==> config.mk <==
export PLATFORM = asap7
export DESIGN_NAME = icache_line_fill_server
export DESIGN_NICKNAME = d
export VERILOG_FILES = /design/src/rtl/icache_line_fill_server.sv
export SDC_FILE = /design/constraint.sdc
export NUM_CORES = 1
export LEC_CHECK = 0
export BUFFER_PORTS_ARGS = -buffer_cell BUFx4_ASAP7_75t_R
export CAP_MARGIN = 0
export CORE_ASPECT_RATIO = 0.5
export CORE_UTILIZATION = 40
export CORNER = BC
export DETAILED_ROUTE_END_ITERATION = 10
export SLEW_MARGIN = 40
export SYNTH_ARGS = -nofsm -noshare
export SYNTH_HDL_FRONTEND = slang
export SYNTH_SLANG_ARGS = --single-unit
==> constraint.sdc <==
# times in ps, capacitances in fF
create_clock -name clk -period 255 [get_ports clk]
set_clock_uncertainty 20 [all_clocks]
set_input_delay 51 -clock clk [delete_from_list [all_inputs] [get_ports clk]]
set_output_delay 51 -clock clk [all_outputs]
set_load 10 [all_outputs]
==> src/rtl/icache_line_fill_server.sv <==
`default_nettype none
// ============================================================================
// Module   : icache_line_fill_server
// Brief    : Fetches 4-word instruction lines for I-cache misses and keeps a
//            one-line buffer so a repeat request returns in one cycle.
// Revision : 1.0 - initial release
// ============================================================================
module icache_line_fill_server #(
    parameter int ADDR_W  = 16,
    parameter int TIMEOUT = 15
) (
    input  logic              clk,
    input  logic              rst,
    input  logic              req,
    input  logic [ADDR_W-1:0] req_addr,
    input  logic              flush,
    output logic [63:0]       line_out,
    output logic              line_valid,
    output logic              busy,
    output logic              fill_err,
    output logic              mem_rd,
    output logic [ADDR_W-1:0] mem_addr,
    input  logic [15:0]       mem_data,
    input  logic              mem_ack
);

    localparam int                c_TAG_W     = ADDR_W - 3;
    localparam int                c_WAIT_W    = 8;
    localparam logic [c_WAIT_W-1:0] c_WAIT_LAST = c_WAIT_W'(TIMEOUT - 1);

    typedef enum logic [1:0] {
        ST_IDLE    = 2'd0,
        ST_FETCH   = 2'd1,
        ST_DONE    = 2'd2,
        ST_HITRESP = 2'd3
    } state_t;

    state_t              r_state;
    state_t              w_next_state;
    logic [c_TAG_W-1:0]  r_tag;
    logic [c_TAG_W-1:0]  r_buf_tag;
    logic [c_TAG_W-1:0]  w_req_tag;
    logic [1:0]          r_beat;
    logic [c_WAIT_W-1:0] r_wait;
    logic [3:0][15:0]    r_words;
    logic [63:0]         r_line;
    logic [63:0]         w_assembled;
    logic                r_buf_valid;
    logic                r_flush_pend;
    logic                r_fill_err;
    logic                w_hit;
    logic                w_timeout;
    logic                w_unused_addr_bits;

    assign w_req_tag          = req_addr[ADDR_W-1:3];
    assign w_unused_addr_bits = ^req_addr[2:0];
    assign w_hit              = req && !flush && r_buf_valid && (w_req_tag == r_buf_tag);
    assign w_timeout          = (r_wait == c_WAIT_LAST);
    assign w_assembled        = {r_words[0], r_words[1], r_words[2], r_words[3]};

    always_ff @(posedge clk) begin
        if (rst) begin
            r_state <= ST_IDLE;
        end else begin
            r_state <= w_next_state;
        end
    end

    always_comb begin
        w_next_state = r_state;
        case (r_state)
            ST_IDLE: begin
                if (w_hit) begin
                    w_next_state = ST_HITRESP;
                end else if (req) begin
                    w_next_state = ST_FETCH;
                end
            end
            ST_FETCH: begin
                if (mem_ack && (r_beat == 2'd3)) begin
                    w_next_state = ST_DONE;
                end else if (!mem_ack && w_timeout) begin
                    w_next_state = ST_IDLE;
                end
            end
            default: w_next_state = ST_IDLE;
        endcase
    end

    // r_line doubles as the buffered line: it always holds the last delivered line.
    always_ff @(posedge clk) begin
        if (rst) begin
            r_tag        <= '0;
            r_buf_tag    <= '0;
            r_beat       <= 2'd0;
            r_wait       <= '0;
            r_words      <= '0;
            r_line       <= '0;
            r_buf_valid  <= 1'b0;
            r_flush_pend <= 1'b0;
            r_fill_err   <= 1'b0;
        end else begin
            r_fill_err <= 1'b0;
            case (r_state)
                ST_IDLE: begin
                    if (flush) begin
                        r_buf_valid <= 1'b0;
                    end
                    if (req && !w_hit) begin
                        r_tag        <= w_req_tag;
                        r_beat       <= 2'd0;
                        r_wait       <= '0;
                        r_flush_pend <= 1'b0;
                    end
                end
                ST_FETCH: begin
                    if (flush) begin
                        r_flush_pend <= 1'b1;
                    end
                    if (mem_ack) begin
                        r_words[r_beat] <= mem_data;
                        r_beat          <= r_beat + 2'd1;
                        r_wait          <= '0;
                    end else if (w_timeout) begin
                        r_fill_err   <= 1'b1;
                        r_buf_valid  <= 1'b0;
                        r_flush_pend <= 1'b0;
                        r_beat       <= 2'd0;
                        r_wait       <= '0;
                    end else begin
                        r_wait <= r_wait + c_WAIT_W'(1);
                    end
                end
                ST_DONE: begin
                    r_line       <= w_assembled;
                    r_buf_tag    <= r_tag;
                    r_buf_valid  <= !(r_flush_pend || flush);
                    r_flush_pend <= 1'b0;
                end
                default: begin
                    if (flush) begin
                        r_buf_valid <= 1'b0;
                    end
                end
            endcase
        end
    end

    assign line_valid = (r_state == ST_DONE) || (r_state == ST_HITRESP);
    assign line_out   = (r_state == ST_DONE) ? w_assembled : r_line;
    assign busy       = (r_state == ST_FETCH);
    assign mem_rd     = (r_state == ST_FETCH);
    assign mem_addr   = (r_state == ST_FETCH) ? {r_tag, r_beat, 1'b0} : '0;
    assign fill_err   = r_fill_err;

endmodule
`default_nettype wire

==> impl_metrics.ini, run 1 <==
[timing]
hold_ws_ps = 2.623
setup_ws_ps = -24.30
worst_slew_pin_slew_ps = 63.82
fmax_mhz = 3580
slew_headroom_pct = 80.06
grt_setup_unrepaired = yes
post-route-period-util_pct = 109.5
fin_crit_ps = 279.3
setup_violations = 86
drv_slew = 0
finalHoldViolCount = 0
finalSetupTns_ps = -1511

[cells_and_area]
stdcell_area_um2 = 134.8
fin_util_pct = 53.57
finalNetCount = 926
syn_to_final_growth_pct = 30.13
antenna_cells = 0
drive_gt1_share_pct = 48.12

[power_and_ir_drop]
p_comb_share_pct = 8.2
p_int_mw = 1.888
vdd_drop_max_uv = 6640
clockPowerShare_pct = 49.2
p_seq_share_pct = 42.7
power_leakage_nw = 104.9
power_density_nw_per_um2 = 18040
netSwitchingFraction_pct = 22.37
switching_power_uw = 544.2
fin_total_pwr_mw = 2.433

[route]
drtIter0Drc = 121
ant_nets = 0
via_count = 7206
wl_m4_um = 163
wirelength_mm = 2.321
via_per_inst = 7.323
wl_m2_mm = 1.012
first_pass_iters = 3
route.detailed.drc = 0
m3_length_mm = 1.036
wl_per_cell_um = 2.359

[cts]
cts_max_path_buffers = 2
root_buffer = BUFx8
clock_latency_ps = 62
cts-htree-levels = 4
cts_made_buffers = 17
clock-sinks = 169
clk_pin_slew_ps = 11
cts_tree = done

[critical_path]
reg2reg_depth = 9
critPathMostFrequentCell = BUFx6f
reg2reg_slack_ps = -1
cp.arrival_ps = 208
cp_slowest_cell = DFFHQNx2
worstPathCellList = BUFx6f, BUFx12f, AND3x1, AOI21x1, BUFx6f
timing.rr.start = r_state[0]
cp-startpoint = r_state[0]
worstSetupPathType = register to primary output
end_kind = primary output
critPathMaxFanout = 16
max_stage_delay_ps = 50
cp-start-kind = register
r2r_end = r_words[38]
cp.required_ps = 184
crit_path_end = line_out[30]

[yosys]
yosysUniqueCellTypes = 35
ys_ff_latch = 169
syn_inst = 732
synth.most_common_cell = DFFHQNx1
yosys.area.top_type = DFFHQNx1
ys.warnings.count = 1
synth_top_area_share_pct = 47.57
yosys-top-cells-count = DFFHQNx1 (169), OA211x2 (95), NAND2x1 (94)
synth_ff_type = DFFHQNx1
synth_area_leaders = DFFHQNx1 (48%), OA211x2 (11%), NAND2x1 (7.9%)
ys_seq_area_share_pct = 47.57
synthesis.nets = 769
syn-cell-area_um2 = 103.6
asyncSetResetFlopFracSynth_pct = 0
syn_avg_cell_area_um2 = 0.1415

[die]
die_h_um = 13.38
die_x_um = 24.76
core_area_um2 = 251.7
start_util_pct = 41.17
dieArea_um2 = 331.3
fp-row-count = 41
io_pins = 121

[grt]
grt_overflow_total = 0
grt_max_degree = 49
grt_pass1_vias = 6685
grt_pass1_wl_mm = 3.596
grt_use_total_pct = 8.698

[place]
place_congestion = 0.5402
post_dp_cell_area_um2 = 116.3
io_buffers = 116
hpwl_mm = 1.446

[run_status]
violations = setup timing
status = finished with violations

[hold_path]
min_path_type = input pin to register

[run]
maxCapViolations = 0
## power by group through the flow
stage	clock [mW]	sequential, mW	combinational (mW)
3_3_place_gp	0	1.07	0.164
3_5_place_dp	0	1.07	0.165
6_report	1.20	1.04	0.199
2_1_floorplan	0	1.07	0.120
4_1_cts	1.21	1.04	0.196
5_1_grt	1.24	1.04	0.207
## area by class of cell
cell class | instances | area [um^2]
timing repair buffer | 203 | 25.88
tie | 1 | 0.04374
clock inverter | 3 | 0.2770
multi-input combinational | 466 | 48.46
tap | 82 | 2.391
inverter | 31 | 1.473
fill | 1263 | 116.8
clock buffer | 29 | 6.998
sequential | 169 | 49.30
## how the worst min path moves through the flow
stage	slack, ps	cells after the start	from	end
finish	3	4	mem_ack	fill_err
global placement	27	2	r_line[41]	r_line[41]
floorplan	26	3	r_buf_valid	r_buf_valid
CTS	0.4	3	rst	r_beat[1]
detailed placement	27	2	r_line[14]	r_line[14]
global route	0.3	4	mem_ack	fill_err
## cell families after synthesis
| kind of cell | synth area share [%] |
|---|---|
| XOR/XNOR | 2.280 |
| other | 0.04222 |
| AO/OA/AOI/OAI | 20.14 |
| flip-flops | 47.57 |
| AND/OR/NAND/NOR | 23.74 |
| buffers and inverters | 6.234 |
## timing repair
item / 4_1_cts / 5_1_grt
gates cloned: 7 / 2
setup buffers: 14 / 5
endpoints found under the hold margin: 39 / 5
endpoints found under the setup margin: 82 / 97
pin swaps: 21 / 11
resized for setup: 205 / 10
hold buffers: 30 / 2
## metrics by stage
stage,std cells,worst slack [ps]
after floorplan,732,7.575
after global placement,893,2.019
after detailed placement,893,1.633
after CTS,976,-23.78
after global routing,984,-31.38
final,984,-24.30
## placed cells by master, fill, tap and decap left out, types with 6 or more instances in the layout
cell type	n
AND3x1	76
BUFx12f	10
BUFx3	18
BUFx16f	16
XOR2x1	8
XOR2x2	6
OR3x1	6
NAND2x1	93
BUFx6f	103
AND2x2	67
BUFx4	35
AOI21x1	67
OA211x2	95
DFFHQNx1	168
BUFx2	38
BUFx4f	6
INVx1	27
## state kept, by name, summed over array words and instances, names as in the netlist
register,cells
r_line,64
r_wait,8
r_buf_tag,13
fill_err,1
r_words,64
r_state,2
r_buf_valid,1
r_flush_pend,1
r_beat,2
r_tag,13
## per-layer routing
layer | vias to the layer above | global-route usage [%] | share of wire [%]
M1 | 2801 | - | -
M7 | - | 0 | 0
M5 | 0 | 3.632 | 4.7
M4 | 110 | 2.332 | 7.0
M3 | 329 | 15.52 | 45
M2 | 3966 | 21.47 | 44
M6 | 0 | 0 | 0
## worst max-delay path: cells and delay by family (launching register included)
family	cells	cell delay, ps
buffers and inverters	3	58
DFF	1	50
and+or+nand+nor	1	18
AOI/OAI and AO/OA	1	14
No activity file was read; power rests on OpenSTA's default activity.
==> run 2: changes to the inputs <==
--- a/config.mk
+++ b/config.mk
@@ -8,9 +8,10 @@
 export BUFFER_PORTS_ARGS = -buffer_cell BUFx4_ASAP7_75t_R
 export CAP_MARGIN = 0
 export CORE_ASPECT_RATIO = 0.5
-export CORE_UTILIZATION = 40
+export CORE_UTILIZATION = 57
 export CORNER = BC
 export DETAILED_ROUTE_END_ITERATION = 10
+export PLACE_DENSITY = 0.81
 export SLEW_MARGIN = 40
 export SYNTH_ARGS = -nofsm -noshare
 export SYNTH_HDL_FRONTEND = slang
==> run 2 against run 1 <==
- critical endpoint is now line_out[13]
- first-iteration DRC count grew 140%
- non-clock buffer count down 4
- the run still ends with setup timing unresolved
- worst setup slack worse by 7.1 ps
- sequential cell count is the same
- count of clock-buffer cells in the layout shrank 5
- sequential power about the same
- clock power fell by 6%
- wire length is 7.6% lower
- sequential share of layout area grew 0.58 points
- register-to-register slack gained 3 ps
- utilization is 20 points higher
==> impl_metrics.ini, run 2 (synthesized netlist as in run 1, its figures left out) <==
[run_status]
status = finished with violations
violations = setup timing

[cells_and_area]
drive_gt1_share_pct = 47.88
layout_common_cells = DFFHQNx1 (168), OA211x2 (95), BUFx6f (94)
antenna_cells = 0
reg.largest.list = r_line x64, r_words x64
syn_to_final_growth_pct = 28.09
layout_commonest_cell = DFFHQNx1
fillers = 746
finalNetCount = 922

[route]
ant_nets = 0
via_per_inst = 7.583
wl_per_cell_um = 2.215
first_pass_iters = 2
via_count = 7340
drtIter0Drc = 294
route.detailed.drc = 0
wirelength_mm = 2.144

[power_and_ir_drop]
vdd_drop_max_uv = 7457
fin_total_pwr_mw = 2.351
power_density_nw_per_um2 = 17720
power_leakage_nw = 101.9

[die]
core_area_um2 = 179.6
io_pins = 121
die_h_um = 11.53
start_util_pct = 57.68
die_x_um = 21.07
fp-row-count = 35
dieArea_um2 = 243.0

[cts]
cts_max_path_buffers = 2
cts-htree-levels = 4
cts_tree = done
clock_latency_ps = 65
clock-sinks = 169
root_buffer = BUFx4
cts_made_buffers = 17
clk_pin_slew_ps = 14

[critical_path]
worstSetupPathType = register to primary output
critPathMostFrequentCell = BUFx6f
end_kind = primary output
r2r_end = r_words[29]
reg2reg_depth = 8
reg2reg_slack_ps = 2
crit_buf_inv = 2
cpLargestDelayFamily = flip-flops
cp.arrival_ps = 215
timing.rr.start = r_state[0]
cp_slowest_cell = DFFHQNx2
path_depth = 4
cp-start-kind = register
worstPathCellList = BUFx6f, AND3x4, AOI21x1, BUFx6f
cp-startpoint = r_state[0]
crit_path_end = line_out[13]
cp.required_ps = 184
critPathMaxFanout = 30
max_stage_delay_ps = 54

[place]
hpwl_mm = 1.343
place_congestion = 0.5499
io_buffers = 116

[timing]
drv_slew = 0
setup_violations = 82
post-route-period-util_pct = 112.3
fmax_mhz = 3492
finalSetupTns_ps = -1703
setup_ws_ps = -31.36
grt_setup_unrepaired = yes
slew_headroom_pct = 74.14
fin_crit_ps = 286.4
finalHoldViolCount = 0
worst_slew_pin_slew_ps = 82.75

[grt]
grt_use_total_pct = 10.64
grt_overflow_total = 0
grt_pass1_vias = 6724
grt_pass1_wl_mm = 3.324
grt_max_degree = 45

[hold_path]
min_path_type = input pin to register
hold_path_startpoint = flush

[run]
maxCapViolations = 0
run 2: per-layer routing:
metal	GRT usage, %	routed length [um]	up-vias
M1	-	-	2791
M2	25.05	837	3950
M3	20.45	1026	499
M4	3.447	209	100
M5	3.294	70	0
M6	0	0	0
M7	0	0	-
run 2: worst min-delay path, delay by kind of cell:
kind,cells,cell delay (ps)
buffers and inverters,2,27
AND/OR/NAND/NOR,1,13
AO/OA/AOI/OAI,1,7
run 2: what timing repair did:
action,CTS,global route
gates cloned,2,3
pin swaps,2,12
endpoints found under the hold margin,82,0
gates resized for setup,153,54
hold buffers,35,0
setup buffers,10,7
endpoints found under the setup margin,82,90
run 2: how the worst min path moves through the flow:
stage | endpoint | slack, ps | depth (start not counted)
CTS | r_buf_valid | 1 | 4
global route | r_buf_valid | 1 | 4
floorplan | r_buf_valid | 26 | 3
finish | r_buf_valid | 4 | 4
global placement | r_line[1] | 27 | 2
detailed placement | r_line[4] | 27 | 2
run 2: where the power goes:
group	switching [mW]	internal, mW	total (mW)
registers	0.0130	1.02	1.03
logic	0.100	0.0871	0.187
clock network	0.437	0.693	1.13
total	0.550	1.80	2.35
run 2: area by class of cell:
type	count	area [um^2]	area share, %
multi-input combinational	466	48.45	36.51
sequential	169	49.30	37.15
timing repair buffer	199	24.41	18.39
clock buffer	24	5.905	4.450
tie	1	0.04374	0.03296
inverter	31	1.458	1.099
clock inverter	8	1.108	0.8350
tap	70	2.041	1.538
run 2: per-stage QoR:
step | cell area, um^2 | setup WS [ps] | instances | util, % | hold WS [ps]
2_1_floorplan | 103.6 | 7.575 | 732 | - | 26.14
3_3_place_gp | 115.6 | 4.205 | 881 | 64.38 | 26.56
3_5_place_dp | 115.6 | 3.814 | 881 | 64.38 | 26.59
4_1_cts | 129.9 | -26.76 | 959 | 72.31 | 1.208
5_1_grt | 132.7 | -37.70 | 968 | 73.88 | 1.137
6_report | 132.7 | -31.36 | 968 | 73.88 | 3.792
